## src/rtl/gpp_regctl_pkg.sv

```systemverilog
// Shared encodings for the GPP register-file access sequencer: command fields,
// FSM state codes and the command payload struct.
package gpp_regctl_pkg;

    localparam int unsigned OP_W  = 2;
    localparam int unsigned SEL_W = 2;
    localparam int unsigned ST_W  = 3;

    localparam logic [OP_W-1:0] OP_LOAD = 2'b00;
    localparam logic [OP_W-1:0] OP_READ = 2'b01;
    localparam logic [OP_W-1:0] OP_ALU  = 2'b10;

    localparam logic [SEL_W-1:0] SEL_X    = 2'b00;
    localparam logic [SEL_W-1:0] SEL_Y    = 2'b01;
    localparam logic [SEL_W-1:0] SEL_ACC  = 2'b10;
    localparam logic [SEL_W-1:0] SEL_RSVD = 2'b11;

    localparam logic [ST_W-1:0] ST_IDLE     = 3'd0;
    localparam logic [ST_W-1:0] ST_WAIT_MEM = 3'd1;
    localparam logic [ST_W-1:0] ST_WRITE    = 3'd2;
    localparam logic [ST_W-1:0] ST_READ     = 3'd3;
    localparam logic [ST_W-1:0] ST_OPND     = 3'd4;
    localparam logic [ST_W-1:0] ST_WAIT_ALU = 3'd5;
    localparam logic [ST_W-1:0] ST_SAVE     = 3'd6;

    typedef struct packed {
        logic [OP_W-1:0]  op;
        logic [SEL_W-1:0] sel;
    } regctl_cmd_t;

    // ACC is only a legal target for LOAD; anything else is accepted and dropped.
    function automatic logic cmd_is_legal(input regctl_cmd_t cmd);
        logic legal;
        legal = 1'b0;
        case (cmd.op)
            OP_LOAD:         legal = (cmd.sel != SEL_RSVD);
            OP_READ, OP_ALU: legal = (cmd.sel == SEL_X) || (cmd.sel == SEL_Y);
            default:         legal = 1'b0;
        endcase
        return legal;
    endfunction

endpackage

```

## src/rtl/regctl_timeout_ctr.sv

```systemverilog
// Wait-state cycle counter; flags the last permitted wait cycle.
module regctl_timeout_ctr #(
    parameter int unsigned WAIT_TIMEOUT = 16,
    parameter int unsigned CNT_W        = 5
) (
    input  logic i_clk,
    input  logic i_rst_n,
    input  logic i_clear,
    input  logic i_enable,
    output logic o_expired_c
);

    logic [CNT_W-1:0] r_count;

    always_ff @(posedge i_clk) begin
        if (!i_rst_n) begin
            r_count <= '0;
        end else if (i_clear) begin
            r_count <= '0;
        end else if (i_enable) begin
            r_count <= r_count + CNT_W'(1);
        end
    end

    assign o_expired_c = (r_count == CNT_W'(WAIT_TIMEOUT - 1));

endmodule

```

## src/rtl/regfile_access_sequencer.sv

```systemverilog
// Expands LOAD/READ/ALU register commands into register-file strobes, waiting
// on memory data or ALU completion with a bounded timeout.
module regfile_access_sequencer
    import gpp_regctl_pkg::*;
#(
    parameter int unsigned WAIT_TIMEOUT = 16,
    parameter int unsigned CNT_W        = 5
) (
    input  logic             clk,
    input  logic             rst,
    input  logic             cmd_valid,
    output logic             cmd_ready,
    input  logic [OP_W-1:0]  cmd_op,
    input  logic [SEL_W-1:0] cmd_sel,
    input  logic             mem_data_valid,
    output logic             alu_start,
    input  logic             alu_done,
    output logic             reg_write_x,
    output logic             reg_write_y,
    output logic             reg_write_accumulator,
    output logic             signal_save_after_alu,
    output logic             reg_read_x,
    output logic             reg_read_y,
    output logic             busy,
    output logic             err_timeout
);

    logic [ST_W-1:0] r_state;
    logic [ST_W-1:0] w_state_next;
    regctl_cmd_t     r_cmd;
    regctl_cmd_t     w_cmd_next;
    regctl_cmd_t     w_cmd_in;

    logic w_accept;
    logic w_in_wait;
    logic w_ctr_clear;
    logic w_expired;
    logic w_timeout;
    logic w_rd_hold;

    logic w_wr_x, w_wr_y, w_wr_acc, w_save, w_rd_x, w_rd_y, w_alu_start;
    logic r_wr_x, r_wr_y, r_wr_acc, r_save, r_rd_x, r_rd_y, r_alu_start;
    logic r_ready, r_busy, r_err;

    assign w_cmd_in.op  = cmd_op;
    assign w_cmd_in.sel = cmd_sel;
    assign w_accept     = cmd_valid & r_ready;
    assign w_in_wait    = (r_state == ST_WAIT_MEM) || (r_state == ST_WAIT_ALU);
    assign w_ctr_clear  = ~w_in_wait;

    regctl_timeout_ctr #(
        .WAIT_TIMEOUT (WAIT_TIMEOUT),
        .CNT_W        (CNT_W)
    ) u_timeout_ctr (
        .i_clk       (clk),
        .i_rst_n     (rst),
        .i_clear     (w_ctr_clear),
        .i_enable    (w_in_wait),
        .o_expired_c (w_expired)
    );

    // Next state, then strobes decoded from next state so they register in step with it.
    always_comb begin
        w_state_next = r_state;
        w_cmd_next   = r_cmd;
        w_timeout    = 1'b0;
        w_rd_hold    = 1'b0;
        w_wr_x       = 1'b0;
        w_wr_y       = 1'b0;
        w_wr_acc     = 1'b0;
        w_save       = 1'b0;
        w_rd_x       = 1'b0;
        w_rd_y       = 1'b0;
        w_alu_start  = 1'b0;

        case (r_state)
            ST_IDLE: begin
                if (w_accept) begin
                    w_cmd_next = w_cmd_in;
                    if (cmd_is_legal(w_cmd_in)) begin
                        case (cmd_op)
                            OP_LOAD: w_state_next = ST_WAIT_MEM;
                            OP_READ: w_state_next = ST_READ;
                            OP_ALU:  w_state_next = ST_OPND;
                            default: w_state_next = ST_IDLE;
                        endcase
                    end
                end
            end
            ST_WAIT_MEM: begin
                // Data arriving on the expiring cycle still completes the load.
                if (mem_data_valid) begin
                    w_state_next = ST_WRITE;
                end else if (w_expired) begin
                    w_state_next = ST_IDLE;
                    w_timeout    = 1'b1;
                end
            end
            ST_WAIT_ALU: begin
                if (alu_done) begin
                    w_state_next = ST_SAVE;
                end else if (w_expired) begin
                    w_state_next = ST_IDLE;
                    w_timeout    = 1'b1;
                end
            end
            ST_OPND:  w_state_next = ST_WAIT_ALU;
            ST_WRITE: w_state_next = ST_IDLE;
            ST_READ:  w_state_next = ST_IDLE;
            ST_SAVE:  w_state_next = ST_IDLE;
            default:  w_state_next = ST_IDLE;
        endcase

        w_rd_hold   = (w_state_next == ST_READ) || (w_state_next == ST_OPND) ||
                      (w_state_next == ST_WAIT_ALU);
        w_rd_x      = w_rd_hold && (w_cmd_next.sel == SEL_X);
        w_rd_y      = w_rd_hold && (w_cmd_next.sel == SEL_Y);
        w_wr_x      = (w_state_next == ST_WRITE) && (w_cmd_next.sel == SEL_X);
        w_wr_y      = (w_state_next == ST_WRITE) && (w_cmd_next.sel == SEL_Y);
        w_wr_acc    = (w_state_next == ST_WRITE) && (w_cmd_next.sel == SEL_ACC);
        w_save      = (w_state_next == ST_SAVE);
        w_alu_start = (w_state_next == ST_OPND);
    end

    always_ff @(posedge clk) begin
        if (!rst) begin
            r_state     <= ST_IDLE;
            r_cmd       <= '0;
            r_ready     <= 1'b1;
            r_busy      <= 1'b0;
            r_err       <= 1'b0;
            r_wr_x      <= 1'b0;
            r_wr_y      <= 1'b0;
            r_wr_acc    <= 1'b0;
            r_save      <= 1'b0;
            r_rd_x      <= 1'b0;
            r_rd_y      <= 1'b0;
            r_alu_start <= 1'b0;
        end else begin
            r_state     <= w_state_next;
            r_cmd       <= w_cmd_next;
            r_ready     <= (w_state_next == ST_IDLE);
            r_busy      <= (w_state_next != ST_IDLE);
            r_err       <= r_err | w_timeout;
            r_wr_x      <= w_wr_x;
            r_wr_y      <= w_wr_y;
            r_wr_acc    <= w_wr_acc;
            r_save      <= w_save;
            r_rd_x      <= w_rd_x;
            r_rd_y      <= w_rd_y;
            r_alu_start <= w_alu_start;
        end
    end

    assign cmd_ready             = r_ready;
    assign busy                  = r_busy;
    assign err_timeout           = r_err;
    assign reg_write_x           = r_wr_x;
    assign reg_write_y           = r_wr_y;
    assign reg_write_accumulator = r_wr_acc;
    assign signal_save_after_alu = r_save;
    assign reg_read_x            = r_rd_x;
    assign reg_read_y            = r_rd_y;
    assign alu_start             = r_alu_start;

endmodule

```

## config.mk

```make
export PLATFORM = asap7
export DESIGN_NAME = regfile_access_sequencer
export DESIGN_NICKNAME = d
export VERILOG_FILES = /design/src/rtl/gpp_regctl_pkg.sv /design/src/rtl/regctl_timeout_ctr.sv /design/src/rtl/regfile_access_sequencer.sv
export SDC_FILE = /design/constraint.sdc
export NUM_CORES = 1
export LEC_CHECK = 0
export ABC_AREA = 1
export ABC_CLOCK_PERIOD_IN_PS = 320
export BUFFER_PORTS_ARGS = -buffer_cell BUFx2_ASAP7_75t_R
export CORE_ASPECT_RATIO = 1.4
export CORE_MARGIN = 2
export CORE_UTILIZATION = 45
export CORNER = BC
export CTS_BUF_LIST = BUFx8_ASAP7_75t_R
export DETAILED_ROUTE_END_ITERATION = 16
export GPL_ROUTABILITY_DRIVEN = 0
export PLACE_DENSITY_LB_ADDON = 0.2
export RECOVER_POWER = 100
export SYNTH_ARGS = -nofsm -noshare
export SYNTH_HDL_FRONTEND = slang
export SYNTH_SLANG_ARGS = --single-unit
```

## constraint.sdc

```tcl
# times in ps, capacitances in fF
create_clock -name clk -period 320 [get_ports clk]
set_input_delay 48 -clock clk [delete_from_list [all_inputs] [get_ports clk]]
set_output_delay 48 -clock clk [all_outputs]
set_load 2 [all_outputs]
```

==> results.sh, run 1 <==
export IMPL_status="finished clean"
export IMPL_initial_core_util=0.480
export IMPL_avgSynthCellArea_sq_um=0.126
export IMPL_total_power_uw=240
export IMPL_min_period_ps=184
export IMPL_drt_iter0_drc=34
export IMPL_viasPerCell=4.86
export IMPL_drc_errors=0
export IMPL_clk_latency_ps=34
export IMPL_powerDensity_mw_per_mm2=12400
export IMPL_synth_net_count=138
export IMPL_setup_violations=0
export IMPL_seq_area_frac_synth=0.359
export IMPL_core_area_sq_um=33.9
export IMPL_dp_cells=196
export IMPL_die_y_um=11.1
export IMPL_holdPathStages=3
export IMPL_slew_viol_final=0
export IMPL_setup_ws_ps=136
export IMPL_first_pass_iters=2
export IMPL_ir_drop_uv=5690
export IMPL_grt_pass1_vias=996
export IMPL_synthXorXnorAreaFrac=0
export IMPL_crit_end="reg_write_y"
export IMPL_grtUsageTotal=0.0345
export IMPL_ant_nets=0
export IMPL_num_antenna_cells=0
export IMPL_post_dp_cell_area_sq_um=19.0
export IMPL_ys_warn_count=1
export IMPL_rows=25
export IMPL_worst_pin_slew_ps=51.2
export IMPL_period_share=0.574
export IMPL_clk_pin_slew_ps=11
export IMPL_setup_tns_ps=0
export IMPL_grt_pass1_wl_um=441
export IMPL_pre_cts_ws_ps=139
export IMPL_cap_violations=0
export IMPL_syn_to_final_growth_pct=18.7
export IMPL_hold_path_class="in -> reg"
export IMPL_synth_cell_types=24
export IMPL_synth_seq_cells=20
export IMPL_required_ps=352
export IMPL_drive_gt1_frac=0.307
export IMPL_cts_resized=0
export IMPL_gr_total_overflow=0
export IMPL_arrival_ps=216
export IMPL_cp_end_kind="flop"
export IMPL_timing_rr_start="r_state[0]"
export IMPL_wirelength_um=260
export IMPL_cts_root_buf="BUFx8"
export IMPL_dr_total_vias=972
export IMPL_fin_util=0.569
export IMPL_start_kind="flop"
export IMPL_fin_area_sq_um=19.3
export IMPL_crit_type="reg -> reg"
export IMPL_r2r_slack_ps=136
export IMPL_grt_start_max_net_pins=12
export IMPL_io_pins=19
export IMPL_whs_ps=34.3
export IMPL_instances_no_fill=200
export IMPL_rr_worst_depth=7
export IMPL_fin_nets=160
export IMPL_hpwl_um=230
export IMPL_hold_viol=0
export IMPL_fin_skew_ps=1.04
export IMPL_max_freq_ghz=5.44
export IMPL_ctsHoldBuffers=0
export IMPL_final_common_cell="INVx1"
export IMPL_synth_simple_area_share=0.391
export IMPL_synthAdderAreaFrac=0
export IMPL_relSlewSlack=0.840
export IMPL_layout_common_cells="INVx1, DFFHQNx1, NOR2x1"
export IMPL_synth_comb_area_leader="simple AND/OR/NAND/NOR gates"
export IMPL_syn_area_sq_um=16.3
export IMPL_cts_inserted_buffers=3
export IMPL_syn_inst=129
export IMPL_synth_compound_area_frac=0.161
export IMPL_power_leakage_nw=11.3
export IMPL_cts_path_max_buffers=2
export IMPL_rsz0062_at_grt="false"
export IMPL_cts_tree="done"
export IMPL_cts_sinks=20
export IMPL_cts_setup_buffers=0
export IMPL_reg2reg_to="reg_write_y"
export IMPL_die_area_sq_um=101
export IMPL_cp_startpoint="r_state[0]"
export IMPL_wl_per_cell_um=1.30
export IMPL_dieWidth_um=9.08
export IMPL_io_buffers=18
export IMPL_htreeDepth=1
export IMPL_crit_path_max_fanout=4
[where the power goes]
group	switching, mW	internal, mW	leakage (nW)
clock	0.0302	0.0565	0.609
sequential	0.00384	0.102	3.26
combinational	0.0300	0.0174	7.41
[worst min path at each step]
stage / start / end
after floorplan: u_timeout_ctr.r_count[3] / u_timeout_ctr.r_count[3]
after global placement: u_timeout_ctr.r_count[3] / u_timeout_ctr.r_count[3]
after detailed placement: u_timeout_ctr.r_count[3] / u_timeout_ctr.r_count[3]
after CTS: rst / busy
after global routing: rst / alu_start
final: rst / busy
[area by class of cell]
class | instances | area, sq um
fillers | 195 | 14.6
multi-input cells | 80 | 8.62
well taps | 50 | 1.46
clock buffers | 4 | 0.700
inverters | 28 | 1.39
repair buffers | 18 | 1.31
flip-flops and latches | 20 | 5.83
[state kept, by name, summed over array words and instances (netlist names)]
register               count
alu_start                  1
busy                       1
cmd_ready                  1
err_timeout                1
r_cmd                      2
r_state                    3
reg_read_x                 1
reg_read_y                 1
reg_write_accumulator      1
reg_write_x                1
reg_write_y                1
signal_save_after_alu      1
u_timeout_ctr.r_count      5
[worst max-delay path, cell delays in order (launching register included)]
cell and delay (ps):
DFFHQNx1 54, NAND2x2 19, NOR2x1 15, NAND2x1 27
NOR2x1 19, OA21x2 24, NAND2x1 14, NOR2x1 9
[layer usage]
metal	vias up	share of wire	global-route usage	wire, um
M6	0	0	0	0
M4	14	0.062	0.0134	16
M5	0	0.046	0.0145	12
M7	-	0	0	0
M2	494	0.34	0.0618	89
M3	29	0.54	0.0759	141
M1	435	-	-	-
[Yosys cell counts]
master / count / share of area
BUFx2: 1 / 0.0045
NOR3x2: 1 / 0.018
AOI21x1: 9 / 0.065
NAND3x2: 1 / 0.018
AND3x4: 1 / 0.013
NOR3x1: 1 / 0.0099
NAND2x1: 12 / 0.065
INVx2: 4 / 0.014
NAND2x2: 8 / 0.072
AND2x2: 7 / 0.038
INVx4: 1 / 0.0054
OA21x2: 3 / 0.019
AOI211x1: 2 / 0.022
INVx1: 21 / 0.057
NOR2x1: 18 / 0.097
NOR2x2: 1 / 0.0090
DFFHQNx1: 20 / 0.36
AOI22x1: 1 / 0.0090
INVx3: 2 / 0.0090
OAI21x1: 5 / 0.036
OR4x1: 1 / 0.0063
AO21x1: 2 / 0.011
AND3x1: 5 / 0.027
NAND3x1: 2 / 0.020
[cells by family (layout without fill, tap and decap cells)]
| group | after synthesis | count (layout) |
|---|---|---|
| compound gates | 22 | 22 |
| simple gates | 58 | 58 |
| buf+inv | 29 | 50 |
| flops | 20 | 20 |
No activity file was read; power rests on OpenSTA's default activity.
==> inputs of run 2 (changes only) <==
--- a/config.mk
+++ b/config.mk
@@ -6,7 +6,7 @@
 export NUM_CORES = 1
 export LEC_CHECK = 0
 export ABC_AREA = 1
-export ABC_CLOCK_PERIOD_IN_PS = 320
+export ABC_CLOCK_PERIOD_IN_PS = 160
 export BUFFER_PORTS_ARGS = -buffer_cell BUFx2_ASAP7_75t_R
 export CORE_ASPECT_RATIO = 1.4
 export CORE_MARGIN = 2
==> constraint.sdc (replaced) <==
# times in ps, capacitances in fF
create_clock -name clk -period 160 [get_ports clk]
set_input_delay 24 -clock clk [delete_from_list [all_inputs] [get_ports clk]]
set_output_delay 24 -clock clk [all_outputs]
set_load 2 [all_outputs]
==> results.sh, run 2 (synthesized netlist as in run 1, its figures left out) <==
export IMPL_cts_tree="done"
export IMPL_largest_reg_flops=5
export IMPL_holdPathStages=3
export IMPL_clk_pin_slew_ps=12
export IMPL_status="complete, but fails checks"
export IMPL_grt_pass1_vias=1143
export IMPL_initial_core_util=0.480
export IMPL_violations="setup timing"
export IMPL_clk_latency_ps=34
export IMPL_total_power_uw=508
export IMPL_dieWidth_um=9.08
export IMPL_dr_total_vias=1074
export IMPL_rows=25
export IMPL_ir_drop_uv=9750
export IMPL_viasPerCell=4.84
export IMPL_hold_end="busy"
export IMPL_max_freq_ghz=6.23
export IMPL_period_share=1.00
export IMPL_hold_viol=0
export IMPL_drc_errors=0
export IMPL_rr_worst_depth=8
export IMPL_largest_register="u_timeout_ctr.r_count"
export IMPL_hpwl_um=247
export IMPL_min_period_ps=160
export IMPL_start_kind="flop"
export IMPL_slew_viol_final=0
export IMPL_syn_to_final_growth_pct=33.6
export IMPL_final_common_cell="INVx1"
export IMPL_die_y_um=11.1
export IMPL_setup_ws_ps=-0.454
export IMPL_cts_sinks=20
export IMPL_first_pass_iters=2
export IMPL_wl_per_cell_um=1.25
export IMPL_gr_total_overflow=0
export IMPL_arrival_ps=188
export IMPL_crit_path_max_fanout=5
export IMPL_core_area_sq_um=33.9
export IMPL_reg_largest_list="u_timeout_ctr.r_count: 5 flops, r_state: 3 flops, r_cmd: 2 flops"
export IMPL_grt_start_max_net_pins=12
export IMPL_fin_nets=182
export IMPL_relSlewSlack=0.877
export IMPL_cts_path_max_buffers=2
export IMPL_wl_m3_um=143
export IMPL_r2r_slack_ps=-0.5
export IMPL_fin_skew_ps=1.35
export IMPL_route_m4_wl_um=17
export IMPL_cts_inserted_buffers=3
export IMPL_pre_cts_ws_ps=-6.52
export IMPL_setup_violations=2
export IMPL_worst_pin_slew_ps=39.5
export IMPL_drive_gt1_frac=0.448
export IMPL_io_buffers=18
export IMPL_crit_type="reg -> reg"
export IMPL_grt_pass1_wl_um=490
export IMPL_nFillCells=190
export IMPL_cts_root_buf="BUFx8"
export IMPL_htreeDepth=1
export IMPL_num_antenna_cells=0
export IMPL_ant_nets=0
export IMPL_cap_violations=0
export IMPL_die_area_sq_um=101
export IMPL_hp_start="rst"
export IMPL_timing_rr_start="r_state[1]"
export IMPL_wirelength_um=277
export IMPL_drt_iter0_drc=13
export IMPL_grtUsageTotal=0.0378
export IMPL_powerDensity_mw_per_mm2=23400
export IMPL_required_ps=188
export IMPL_rsz0062_at_grt="true"
export IMPL_reg2reg_to="busy"
export IMPL_cp_end_kind="flop"
export IMPL_layout_common_cells="INVx1, BUFx3, BUFx2"
export IMPL_io_pins=19
export IMPL_hold_path_class="in -> reg"
export IMPL_power_leakage_nw=14.5
export IMPL_wl_m2_um=105
## run 2: metrics by stage
| step | utilization | std cells | TNS, ps | cell area [sq um] | hold WS (ps) |
|---|---|---|---|---|---|
| 2_1_floorplan | - | 129 | -7.96 | 16.3 | 29.4 |
| 3_3_place_gp | 0.611 | 215 | -13.2 | 20.7 | 43.9 |
| 3_5_place_dp | 0.611 | 215 | -25.5 | 20.7 | 45.6 |
| 4_1_cts | 0.640 | 222 | -0.362 | 21.7 | 9.59 |
| 5_1_grt | 0.641 | 222 | -23.7 | 21.7 | 9.91 |
| 6_report | 0.641 | 222 | -0.508 | 21.7 | 9.55 |
## run 2: final cells by class
type,instances,area [sq um],share of cell area
Tap cell,50,1.46,0.0671
Clock buffer,4,0.700,0.0322
Timing Repair Buffer,40,3.28,0.151
Multi-Input combinational cell,80,9.03,0.415
Inverter,28,1.39,0.0638
Sequential cell,20,5.88,0.270
## run 2: worst max path at each step
stage | from | endpoint | slack [ps] | cells after the start
2_1_floorplan | r_state[0] | reg_write_y | -3 | 7
3_3_place_gp | r_state[0] | reg_read_y | -3 | 7
3_5_place_dp | r_state[1] | reg_read_x | -7 | 7
4_1_cts | r_state[0] | reg_write_y | -0.4 | 7
5_1_grt | r_state[0] | reg_write_y | -5 | 7
6_report | r_state[1] | busy | -0.5 | 8
## run 2: power breakdown
group          internal [mW]  total (mW)  switching, mW
registers              0.204       0.211        0.00649
clock network          0.113       0.175         0.0620
logic                 0.0523       0.122         0.0698
total                  0.370       0.508          0.138
## run 2: worst max-delay path, cell delays in order, from the launching register on
cell and delay (ps):
DFFHQNx2 50, BUFx3 17, AND3x4 25, NAND2x2 9, NAND2x2 11, NAND2x2 7
AOI21x1 15, INVx2 9, NAND2x2 9
## run 2: what timing repair did
item                                    4_1_cts  5_1_grt
resized for setup                             0        1
endpoints found under the setup margin        3        6
gates cloned                                  0        0
setup buffers                                 3        0
pin swaps                                     5        1
hold buffers                                  0        0
## run 2: layer usage
metal / up-vias / share of wire / track usage
M5: 0 / 0.036 / 0.0125
M6: 0 / 0 / 0
M2: 553 / 0.38 / 0.0695
M7: - / 0 / 0
M3: 31 / 0.52 / 0.0828
M4: 11 / 0.061 / 0.0167
M1: 479 / - / -
